### src/rtl/if_stage_bpred.sv
// Instruction-fetch stage: PC register, instruction-memory address and a direct-mapped BTB predictor.
// Define BPRED_EN to build the BTB; without it the stage fetches sequentially and honours redirects only.
module if_stage_bpred #(
  parameter int          BTB_IDX_W = 4,
  parameter logic [31:0] RESET_PC  = 32'h0000_0000
) (
  input  logic        clk,
  input  logic        rst_n,
  input  logic        StallF,
  output logic [31:0] ImemAddr,
  input  logic [31:0] ImemRdata,
  output logic [31:0] InstrF,
  output logic [31:0] PCF,
  output logic [31:0] PCPlus4F,
  output logic        JumpPredictF,
  output logic [31:0] PredTargetF,
  input  logic        RedirectE,
  input  logic [31:0] RedirectPCE,
  input  logic        ResolveValidE,
  input  logic [31:0] ResolvePCE,
  input  logic        ResolveTakenE,
  input  logic [31:0] ResolveTargetE
);

  logic [31:0] pc_q, pc_d;
  logic [31:0] pc_plus4;
  logic        jump_predict;
  logic [31:0] pred_target;

  assign pc_plus4     = pc_q + 32'd4;
  assign PCF          = pc_q;
  assign ImemAddr     = pc_q;
  assign InstrF       = ImemRdata;
  assign PCPlus4F     = pc_plus4;
  assign JumpPredictF = jump_predict;
  assign PredTargetF  = pred_target;

`ifdef BPRED_EN
  localparam int BTB_ENTRIES = 1 << BTB_IDX_W;
  localparam int TAG_W       = 32 - BTB_IDX_W - 2;

  logic [BTB_ENTRIES-1:0] valid_q;
  logic [TAG_W-1:0]       tag_q [BTB_ENTRIES];
  logic [31:0]            tgt_q [BTB_ENTRIES];
  logic [1:0]             ctr_q [BTB_ENTRIES];

  logic [BTB_IDX_W-1:0] idx_f, idx_e;
  logic [TAG_W-1:0]     tag_f, tag_e;
  logic                 hit_f, hit_e;
  logic [1:0]           unused_resolve_lsb;

  assign idx_f = pc_q[BTB_IDX_W+1:2];
  assign tag_f = pc_q[31:BTB_IDX_W+2];
  assign idx_e = ResolvePCE[BTB_IDX_W+1:2];
  assign tag_e = ResolvePCE[31:BTB_IDX_W+2];
  assign unused_resolve_lsb = ResolvePCE[1:0];

  // Lookup reads registered state, so a same-cycle update only shows up next cycle.
  assign hit_f        = valid_q[idx_f] && (tag_q[idx_f] == tag_f);
  assign hit_e        = valid_q[idx_e] && (tag_q[idx_e] == tag_e);
  assign jump_predict = hit_f && ctr_q[idx_f][1];
  assign pred_target  = hit_f ? tgt_q[idx_f] : 32'h0;

  // NOTE: sequential state uses non-blocking (<=) so every flop samples pre-edge values.
  always_ff @(posedge clk or negedge rst_n) begin
    if (!rst_n) begin
      valid_q <= '0;
    end else if (ResolveValidE && ResolveTakenE && !hit_e) begin
      valid_q[idx_e] <= 1'b1;
    end
  end

  // NOTE: tag/target/counter storage is deliberately not reset; valid_q gates every use of it.
  always_ff @(posedge clk) begin
    if (ResolveValidE) begin
      if (hit_e) begin
        if (ResolveTakenE) begin
          if (ctr_q[idx_e] != 2'b11) ctr_q[idx_e] <= ctr_q[idx_e] + 2'd1;
          tgt_q[idx_e] <= ResolveTargetE;
        end else if (ctr_q[idx_e] != 2'b00) begin
          ctr_q[idx_e] <= ctr_q[idx_e] - 2'd1;
        end
      end else if (ResolveTakenE) begin
        tag_q[idx_e] <= tag_e;
        tgt_q[idx_e] <= ResolveTargetE;
        ctr_q[idx_e] <= 2'b10;
      end
    end
  end
`else
  logic unused_resolve;

  assign jump_predict   = 1'b0;
  assign pred_target    = 32'h0;
  assign unused_resolve = ^{ResolveValidE, ResolvePCE, ResolveTakenE, ResolveTargetE};
`endif

  // NOTE: pc_d takes a default before the priority chain so no latch can be inferred.
  always_comb begin
    pc_d = pc_q;
    if (RedirectE)         pc_d = RedirectPCE;
    else if (StallF)       pc_d = pc_q;
    else if (jump_predict) pc_d = pred_target;
    else                   pc_d = pc_plus4;
  end

  always_ff @(posedge clk or negedge rst_n) begin
    if (!rst_n) pc_q <= RESET_PC;
    else        pc_q <= pc_d;
  end

endmodule

### config.mk
export PLATFORM = ihp-sg13g2
export DESIGN_NAME = if_stage_bpred
export DESIGN_NICKNAME = d
export VERILOG_FILES = /design/src/rtl/if_stage_bpred.sv
export SDC_FILE = /design/constraint.sdc
export NUM_CORES = 1
export LEC_CHECK = 0
export BUFFER_PORTS_ARGS = -buffer_cell sg13g2_buf_2
export CELL_PAD_IN_SITES_DETAIL_PLACEMENT = 1
export CELL_PAD_IN_SITES_GLOBAL_PLACEMENT = 1
export CORE_MARGIN = 20
export CORE_UTILIZATION = 26
export DETAILED_ROUTE_END_ITERATION = 10
export GPL_TIMING_DRIVEN = 1
export MAX_ROUTING_LAYER = Metal4
export PLACE_DENSITY_LB_ADDON = 0.05
export SKIP_CTS_REPAIR_TIMING = 1
export SLEW_MARGIN = 25
export SYNTH_ARGS = -nofsm -noshare
export SYNTH_HDL_FRONTEND = slang
export SYNTH_SLANG_ARGS = --single-unit
### constraint.sdc
create_clock -name clk -period 1.6 [get_ports clk]
set_input_delay 0.08 -clock clk [delete_from_list [all_inputs] [get_ports clk]]
set_output_delay 0.08 -clock clk [all_outputs]
set_load 0.02 [all_outputs]
# [Word-level counts from Yosys, hierarchy flattened]
# Index checks and enable logic that the tools add are counted.
[classes] add_sub_neg=1 n_mul=0 n_div=0 order_cmp=0 n_eq_ne=1 shifts=0 muxes=2 bitwise_logic=0 reduce_logical=0
[op_table] operator="two-way mux 32 bit" count=2
[op_table] operator="adder 32 x 3 -> 32 bit, second input constant" count=1
[op_table] operator="!= test 2 x 1 -> 1 bit, second input constant" count=1
[word_totals] ff_bits=32 latchBits=0 ram_bits=0 romBits=0 out_inout_bits=161 word_cells=5 memories=0

# [Logic depth before layout (Yosys ltp)]
# Gate-level depths: netlist of the first run.
[logic_depth] depth_word=3 depth_mapped=7

# [Worst setup path before layout of the first run]
# OpenSTA, ideal clock, no wires.
[synth_timing] path_kind="register -> output" startpoint="register pc_q[6] (netlist: ImemAddr[6])" endpoint="output port PCPlus4F[31]" t_arrival_ns=1.321 required_ns=1.520 slack_ns=0.199 path_stages_with_launch=8 path_buffers=2 path_cell_list="dfrbpq_1 > nand3_1 > buf_1 > nor4_2 > nand4_1 > buf_4 > nor3_2 > xor2_1"
[synth_between] elab_chain_cells=1
[synth_lines] element="start, declared" line="25" text="logic [31:0] pc_q, pc_d;"
[synth_lines] element="start signal, assigned" line="109" text="else pc_q <= pc_d;"
[synth_lines] element="adder 32 x 3 -> 32 bit" line="30" text="assign pc_plus4 = pc_q + 32'd4;"
[synth_lines] element="end, declared" line="14" text="output logic [31:0] PCPlus4F,"
# No other way between the ends.

# [Final worst setup path of the first run]
[layout_timing] startpoint="register pc_q[7] (netlist: ImemAddr[7])" endpoint="output port PCPlus4F[21]"
# The elaborated chain is that of the path after synthesis.

==> impl_metrics.ini, run 1 <==
[synthesis]
synth_comb_area_leader = simple AND/OR/NAND/NOR gates
yosys.area_share.xor_xnor_pct = 18.4
synth_area_per_cell_um2 = 13.1
post_synth_mux_area_share_pct = 0.778
synthesized_area_fraction_occupied_by_and_or_nand_nor_cells_pct = 22.1
post_synth_inst_count = 355
synth.lib_cells_used.distinct = 23
synth-seq-area-share_pct = 33.6
synth_seq_cells = 32
synthesis.yosys.warnings = 1
syn-cell-area_mm2 = 0.00466
share_of_the_synthesized_area_in_compound_gates_ao_oa_aoi_oai_pct = 5.84
postSynth.topFlopCell = dfrbpq_1

[die]
dieArea_mm2 = 0.0302
fp.dieW_um = 174
io_pins = 295
taps = 0
placeableCoreArea_mm2 = 0.0171
initial_utilization_pct = 27.2
die_y_um = 174
fp-row-count = 34

[place]
half_perimeter_wire_length_of_the_detailed_placement_result_mm = 11.3
gp_congestion = 0.691
placement.io_buffers = 131
worst_slack_at_placement_ns = 0.132

[sta]
timing.final.crit_share_pct = 93.9
setup-tns-final_ns = 0
timing.final.max_slew_violations = 0
hold_viol_final = 0
fin_ws_ns = 0.0983
timing.hold.ws_ns = 0.0175
max_clock_freq_ghz = 0.666
finalWorstPathRequiredPeriod_ns = 1.50
grt_setup_unrepaired = yes
timing.final.setup_violations = 0
drv_fanout = 0
transition_time_of_the_tightest_slew_check_pin_ns = 0.354
max_slew_margin_pct = 85.9
clock-skew-final_ns = 0.00479

[setup_path]
critical_path_class = register to output pin
slowest_delay_ns = 0.20
arrival_ns = 1.42
setup.worst_path.end_class = output pin
path_max_fanout = 6
crit_top_cell = nand3_1
critical_path.cell_chain = nand3_1, buf_4, or3_1, nor4_2, buf_8, nand3_1, xnor2_1, buf_2
slowest_stage = or3_1
worst_setup_path_start_kind = register
timing.critical_path.required_ns = 1.52

[grt]
gr-usage-metal4_pct = 0.253
grtUsagemetal3_pct = 9.66
first_pass_grt_wire_length_mm = 20.1
grt_antenna_before_repair = 0
grt_pass1_vias = 2619
grt_max_degree = 9
grt_busiest_layer = Metal2
grt_use_metal2_pct = 14.8
grt_overflow_total = 0
grtUsageTotal_pct = 8.36

[routing]
route.metal3.wl_mm = 6.08
detail_route.vias_per_cell = 5.04
dr.pass1.iters = 4
number_of_drc_violations_after_detailed_routing_iteration_0 = 80
vias = 2342
wl_per_cell_um = 29.3
metal4RoutedLength_um = 133
detail_route.drc_violations = 0
detail-route-antenna-nets = 0
route.layer.metal2.wl_mm = 7.42
drt-total-wl_mm = 13.6

[power_and_ir_drop]
comb_power_share_pct = 26.9
p_leak_nw = 691
p_int_w = 0.00160
areal_power_density_over_the_cells_mw_per_mm2 = 381
vdd.ir_drop.worst_v = 0.00391
share_clk_of_total_power_pct = 18.1
swShare_pct = 27.9
power.switching_w = 0.000619
power_frac_seq_pct = 55.0

[clocking]
worstSkewPairLatency_ns = 0.22
cts_inserted_buffers = 9
cts.sink_count = 32
tritoncts_clock_tree = built
clockRootBuffer = buf_4
clock_input_transition_at_the_sequential_cells_of_the_worst_setup_and_hold_paths_ns = 0.04
cts-root-to-sink-buffers = 2
htreeDepth = 3

[run]
cap_violations = 0

[cells_and_area]
largest_register_ff_count = 32
antenna-diode-count = 0
nNetsFinal = 601
layout.filler_cells = 1325
most_common_cell_after_layout_fill_and_taps_aside = buf_2
multi_input_comb_area_mm2 = 0.00220
flow.area_growth_from_synthesis_pct = 24.9
drive_above_1_share_pct = 36.6
layout_common_cells = buf_2 (135), nand2_1 (46), buf_1 (41)
regArea_mm2 = 0.00159

[run_status]
run_status = finished clean

[hold_path]
worstHoldPathType = primary input to register
cell type report:
class                      instances  share of cell area (%)
timing repair buffer             182                    28.0
clock buffer                       9                    2.24
tie                               33                    4.11
inverter                           6                   0.561
sequential                        32                    27.3
multi-input combinational        203                    37.9
Yosys cell counts (2+ instances only):
| library cell | number | area share [%] |
|---|---|---|
| nand3_1 | 15 | 2.9 |
| nor2_1 | 13 | 2.0 |
| and2_1 | 5 | 0.97 |
| nand2_1 | 47 | 7.3 |
| buf_1 | 110 | 17 |
| mux2_1 | 2 | 0.78 |
| nor4_2 | 2 | 0.93 |
| xor2_1 | 29 | 9.0 |
| inv_1 | 6 | 0.70 |
| nor3_2 | 5 | 1.8 |
| and4_1 | 3 | 0.93 |
| dfrbpq_1 | 32 | 34 |
| nand4_1 | 14 | 3.3 |
| and3_1 | 4 | 1.1 |
| xnor2_1 | 30 | 9.3 |
| o21ai_1 | 30 | 5.8 |
| buf_8 | 2 | 1.0 |
layer usage:
layer	vias up	share of wire, %
Metal5	-	0
Metal4	0	0.98
Metal3	16	45
Metal2	1051	54
Metal1	1275	-
logic make-up after synthesis:
kind of cell / after synthesis
AND/OR/NAND/NOR: 112
multiplexers: 2
other: 1
AO/OA/AOI/OAI: 30
buffers and inverters: 119
flip-flops: 32
XOR/XNOR: 59
stage by stage:
step           total power (W)  area, um2  cells  util (%)
3_5_place_dp           0.00182       5480    438      32.0
6_report               0.00222       5820    465      34.0
3_3_place_gp           0.00181       5480    438      32.0
5_1_grt                0.00234       5820    465      34.0
4_1_cts                0.00223       5620    447      32.7
2_1_floorplan          0.00162       4900    387         -
power groups by stage:
stage / logic [W] / registers, W / clock network, W
2_1_floorplan: 0.000355 / 0.00127 / 0
3_3_place_gp: 0.000589 / 0.00123 / 0
3_5_place_dp: 0.000590 / 0.00123 / 0
4_1_cts: 0.000593 / 0.00122 / 0.000423
5_1_grt: 0.000655 / 0.00123 / 0.000453
6_report: 0.000598 / 0.00122 / 0.000402
critical path, delay by kind of cell (launching register included):
family / cells / cell delay (ns)
xor+xnor: 1 / 0.11
buf+inv: 3 / 0.33
flops: 1 / 0.18
simple gates: 4 / 0.57
path summary, 6_finish.rpt:
path	slack, ns	end	cells past startpoint	start
max	0.1	PCPlus4F[21]	8	ImemAddr[7]$_DFFE_PN0P_
min	0.02	ImemAddr[11]$_DFFE_PN0P_	3	RedirectPCE[11]
max reg2reg	0.23	ImemAddr[21]$_DFFE_PN0P_	7	ImemAddr[10]$_DFFE_PN0P_
min reg2reg	0.35	ImemAddr[0]$_DFFE_PN0P_	1	ImemAddr[0]$_DFFE_PN0P_
max in group asynchronous	1.04	ImemAddr[7]$_DFFE_PN0P_	3	rst_n
min in group asynchronous	0.08	ImemAddr[11]$_DFFE_PN0P_	1	rst_n
(Power assumes the default switching activity.)
==> run 2, diff against run 1 <==
--- a/config.mk
+++ b/config.mk
@@ -9,7 +9,7 @@
 export CELL_PAD_IN_SITES_DETAIL_PLACEMENT = 1
 export CELL_PAD_IN_SITES_GLOBAL_PLACEMENT = 1
 export CORE_MARGIN = 20
-export CORE_UTILIZATION = 26
+export CORE_UTILIZATION = 28
 export DETAILED_ROUTE_END_ITERATION = 10
 export GPL_TIMING_DRIVEN = 1
 export MAX_ROUTING_LAYER = Metal4
==> constraint.sdc (replaced) <==
create_clock -name clk -period 1.91 [get_ports clk]
set_input_delay 0.0955 -clock clk [delete_from_list [all_inputs] [get_ports clk]]
set_output_delay 0.0955 -clock clk [all_outputs]
set_load 0.05 [all_outputs]
==> impl_metrics.ini, run 2 (synthesis results as in run 1) <==
[run]
cap_violations = 0

[cells_and_area]
postLayoutCellArea_mm2 = 0.00562
regArea_mm2 = 0.00157
multi_input_comb_area_mm2 = 0.00220
largest_register_ff_count = 32
nNetsFinal = 584
most_common_cell_after_layout_fill_and_taps_aside = buf_2
layout_common_cells = buf_2 (134), nand2_1 (47), tielo (33)
flow.area_growth_from_synthesis_pct = 20.4
antenna-diode-count = 0
drive_above_1_share_pct = 34.4
layout.filler_cells = 1231

[die]
fp-row-count = 33
placeableCoreArea_mm2 = 0.0160
initial_utilization_pct = 29.1
fp.dieW_um = 169
io_pins = 295
die_y_um = 169
dieArea_mm2 = 0.0286
taps = 0

[routing]
detail-route-antenna-nets = 0
detail_route.vias_per_cell = 5.03
drt-total-wl_mm = 13.1
detail_route.drc_violations = 0
dr.pass1.iters = 4
vias = 2254
number_of_drc_violations_after_detailed_routing_iteration_0 = 59
wl_per_cell_um = 29.2

[grt]
grt_pass1_vias = 2577
grtUsageTotal_pct = 8.71
grt_max_degree = 9
grt_overflow_total = 0
first_pass_grt_wire_length_mm = 19.3
grt_antenna_before_repair = 0

[sta]
max_clock_freq_ghz = 0.575
timing.final.crit_share_pct = 91.1
setup-tns-final_ns = 0
timing.final.setup_violations = 0
max_slew_margin_pct = 86.7
grt_setup_unrepaired = no
fin_ws_ns = 0.171
hold_viol_final = 0
drv_fanout = 0
finalWorstPathRequiredPeriod_ns = 1.74
timing.hold.ws_ns = 0.0307
timing.final.max_slew_violations = 0
clock-skew-final_ns = 0.00520
transition_time_of_the_tightest_slew_check_pin_ns = 0.332

[setup_path]
timing.critical_path.required_ns = 1.81
regToRegEndpoint = ImemAddr[30]$_DFFE_PN0P_
arrival_ns = 1.64
slowest_delay_ns = 0.25
slowest_stage = dfrbpq_1
worst_setup_path_start_kind = register
critical_path.cell_chain = nand3_1, buf_1, or3_1, nor4_2, buf_2, nand3_1, xnor2_1, buf_2
crit_buf_inv = 3
critical_path_class = register to output pin
r2r-start = ImemAddr[7]$_DFFE_PN0P_
critPathTopFamily = simple AND/OR/NAND/NOR gates
setup.reg_to_reg.worst_slack_ns = 0.36
setup.worst_path.end_class = output pin
path_max_fanout = 6
reg2reg_depth = 8

[power_and_ir_drop]
areal_power_density_over_the_cells_mw_per_mm2 = 373
p_leak_nw = 634
vdd.ir_drop.worst_v = 0.00359
totalPowerFinal_w = 0.00209

[clocking]
htreeDepth = 3
tritoncts_clock_tree = built
cts.sink_count = 32
clockRootBuffer = buf_4
clock_input_transition_at_the_sequential_cells_of_the_worst_setup_and_hold_paths_ns = 0.04
worstSkewPairLatency_ns = 0.23
cts_inserted_buffers = 9
cts-root-to-sink-buffers = 2

[hold_path]
worstHoldPathType = primary input to register
min_from = RedirectPCE[9]
min_path_cells = 3
hold-path-endpoint = ImemAddr[9]$_DFFE_PN0P_

[place]
half_perimeter_wire_length_of_the_detailed_placement_result_mm = 11.0
worst_slack_at_placement_ns = 0.223
post_dp_cell_area_mm2 = 0.00544
placement.io_buffers = 131
gp_congestion = 0.693

[run_status]
run_status = finished clean
## run 2: changes by cell type in the layout (fill, tap and decap cells not counted), moves of 2 or more
cell,before,now
buf_1,41,31
dfrbpq_2,11,3
buf_4,12,9
buf_8,2,0
dfrbpq_1,21,29
## run 2: report_power, final
part | switching [W] | total [W] | internal, W
combinational | 0.000533 | 0.000721 | 0.000188
sequential | 0.0000636 | 0.00103 | 0.000968
clock | 0.000168 | 0.000341 | 0.000172
total | 0.000764 | 0.00209 | 0.00133
## run 2: worst max-delay path by stage
stage                              from            to  slack (ns)  cells after the start
6_report        ImemAddr[7]$_DFFE_PN0P_  PCPlus4F[21]        0.17                      8
3_5_place_dp    ImemAddr[4]$_DFFE_PN0P_  PCPlus4F[21]        0.22                      7
2_1_floorplan  ImemAddr[13]$_DFFE_PN0P_  PCPlus4F[31]        0.20                      7
3_3_place_gp    ImemAddr[4]$_DFFE_PN0P_  PCPlus4F[21]        0.23                      7
5_1_grt         ImemAddr[7]$_DFFE_PN0P_  PCPlus4F[29]       0.007                      8
4_1_cts         ImemAddr[4]$_DFFE_PN0P_  PCPlus4F[21]       -0.04                      7
## run 2: cell type report
cell class	instances	area share (%)
timing repair buffer	165	25.7
sequential	32	28.0
clock buffer	9	2.33
inverter	6	0.582
multi-input combinational	203	39.2
tie	33	4.26
## run 2: worst min-delay path, stage by stage
cell and delay (ns):
buf_2 0.06, nand2_1 0.03, o21ai_1 0.04
## run 2: through the flow
stage          util, %  instances
4_1_cts           34.7        444
3_5_place_dp      33.9        435
6_report          35.0        448
2_1_floorplan        -        387
5_1_grt           35.0        448
3_3_place_gp      33.9        435
## run 2: per-layer routing
layer   vias to the layer above  routed length [um]  track usage [%]
Metal5                        -                   0                -
Metal4                        0                  22           0.0482
Metal3                       14                6100             10.5
Metal2                     1001                6970             15.0
Metal1                     1239                   -                -
==> run 3, diff against run 2 <==
==> constraint.sdc (replaced) <==
create_clock -name clk -period 2.1 [get_ports clk]
set_input_delay 0.105 -clock clk [delete_from_list [all_inputs] [get_ports clk]]
set_output_delay 0.105 -clock clk [all_outputs]
set_load 0.05 [all_outputs]
==> impl_metrics.ini, run 3 (synthesis results as in run 1) <==
[run_status]
run_status = finished clean

[setup_path]
arrival_ns = 1.72
crit_buf_inv = 2
critPathTopFamily = simple AND/OR/NAND/NOR gates
critical_path_class = register to output pin
worst_setup_path_start_kind = register
timing.critical_path.required_ns = 2.00
slowest_delay_ns = 0.28
setup.worst_path.end_class = output pin
critical_path.cell_chain = nand3_1, nor4_2, nand4_1, buf_1, nor3_2, xor2_1, buf_2
path_max_fanout = 8
slowest_stage = dfrbpq_1

[place]
dp.cells = 428
placement.io_buffers = 131
post_dp_cell_area_mm2 = 0.00539
half_perimeter_wire_length_of_the_detailed_placement_result_mm = 10.8
gp_congestion = 0.690

[clocking]
cts_inserted_buffers = 9
htreeDepth = 3
clockRootBuffer = buf_4
clock_input_transition_at_the_sequential_cells_of_the_worst_setup_and_hold_paths_ns = 0.04
cts.sink_count = 32
worstSkewPairLatency_ns = 0.23
tritoncts_clock_tree = built
cts-root-to-sink-buffers = 2

[run]
cap_violations = 0

[sta]
drv_fanout = 0
timing.final.crit_share_pct = 87.0
timing.final.max_slew_violations = 0
transition_time_of_the_tightest_slew_check_pin_ns = 0.342
finalWorstPathRequiredPeriod_ns = 1.83
timing.final.setup_violations = 0
clock-skew-final_ns = 0.00365
grt_setup_unrepaired = no
max_slew_margin_pct = 86.3
hold_viol_final = 0
max_clock_freq_ghz = 0.547
setup-tns-final_ns = 0

[cells_and_area]
largest_register_ff_count = 32
most_common_cell_after_layout_fill_and_taps_aside = buf_2
nNetsFinal = 581
regArea_mm2 = 0.00157
post_layout_nonfiller_instances = 445
postLayoutCellArea_mm2 = 0.00560
layout_common_cells = buf_2 (131), nand2_1 (47), tielo (33)
antenna-diode-count = 0
layout.filler_cells = 1234
flow.area_growth_from_synthesis_pct = 20.2
drive_above_1_share_pct = 33.9
multi_input_comb_area_mm2 = 0.00220

[routing]
vias = 2259
detail-route-antenna-nets = 0
drt-total-wl_mm = 12.9
number_of_drc_violations_after_detailed_routing_iteration_0 = 81
wl_per_cell_um = 29.0
dr.pass1.iters = 4
detail_route.drc_violations = 0
detail_route.vias_per_cell = 5.08

[power_and_ir_drop]
p_leak_nw = 636
share_clk_of_total_power_pct = 15.9
power_frac_seq_pct = 49.6
swShare_pct = 36.3
areal_power_density_over_the_cells_mw_per_mm2 = 339
comb_power_share_pct = 34.5
vdd.ir_drop.worst_v = 0.00219
power.switching_w = 0.000689
p_int_w = 0.00121

[die]
io_pins = 295
placeableCoreArea_mm2 = 0.0160
taps = 0
initial_utilization_pct = 29.1
fp-row-count = 33
die_y_um = 169
fp.dieW_um = 169
dieArea_mm2 = 0.0286

[grt]
first_pass_grt_wire_length_mm = 18.8
grtUsageTotal_pct = 8.41
grt_max_degree = 9
grt_pass1_vias = 2508
grt_overflow_total = 0
grt_antenna_before_repair = 0

[hold_path]
worstHoldPathType = primary input to register
-- run 3: cell types whose count changed in the layout (fill, tap and decap cells not counted), sizes merged --
| cell | delta |
|---|---|
| buf | -3 |
-- run 3: final timing paths --
| kind | startpoint | endpoint | slack (ns) | cells after the start |
|---|---|---|---|---|
| min in group asynchronous | rst_n | ImemAddr[12]$_DFFE_PN0P_ | 0.12 | 1 |
| max in group asynchronous | rst_n | ImemAddr[27]$_DFFE_PN0P_ | 1.41 | 3 |
| hold reg to reg | ImemAddr[0]$_DFFE_PN0P_ | ImemAddr[0]$_DFFE_PN0P_ | 0.35 | 1 |
| hold / removal | RedirectPCE[3] | ImemAddr[3]$_DFFE_PN0P_ | 0.04 | 3 |
| setup reg to reg | ImemAddr[14]$_DFFE_PN0P_ | ImemAddr[30]$_DFFE_PN0P_ | 0.47 | 7 |
| setup / recovery | ImemAddr[14]$_DFFE_PN0P_ | PCPlus4F[29] | 0.27 | 7 |
-- run 3: through the flow --
step	setup slack, ns	hold WS [ns]	total power, W	utilization, %
2_1_floorplan	0.379	0.201	0.00150	-
3_3_place_gp	0.318	0.210	0.00160	33.6
3_5_place_dp	0.297	0.210	0.00161	33.6
4_1_cts	0.0308	0.0272	0.00192	34.4
5_1_grt	0.0407	0.0170	0.00199	34.9
6_report	0.273	0.0429	0.00190	34.9
-- run 3: power groups by stage --
stage | sequential, W | combinational [W] | clock, W
finish | 0.000941 | 0.000655 | 0.000303
global route | 0.000949 | 0.000693 | 0.000350
CTS | 0.000942 | 0.000657 | 0.000320
detailed placement | 0.000950 | 0.000656 | 0
global placement | 0.000949 | 0.000652 | 0
floorplan | 0.00103 | 0.000468 | 0
-- run 3: final cells by class --
type / count / area share [%]
tie cells: 33 / 4.27
clock buffers: 9 / 2.33
inverters: 6 / 0.583
multi-input cells: 203 / 39.2
repair buffers: 162 / 25.6
flip-flops and latches: 32 / 28.0
-- run 3: worst min-delay path: stages --
cell and delay, ns:
buf_2 0.06, nand2_1 0.03, o21ai_1 0.04
-- run 3: layer usage --
layer	routed length, um	part of all wire [%]	vias up	global-route usage [%]
Metal4	52	0.40	0	0.0482
Metal2	6790	53	1001	14.5
Metal1	-	-	1239	-
Metal5	0	0	-	-
Metal3	6060	47	19	10.1
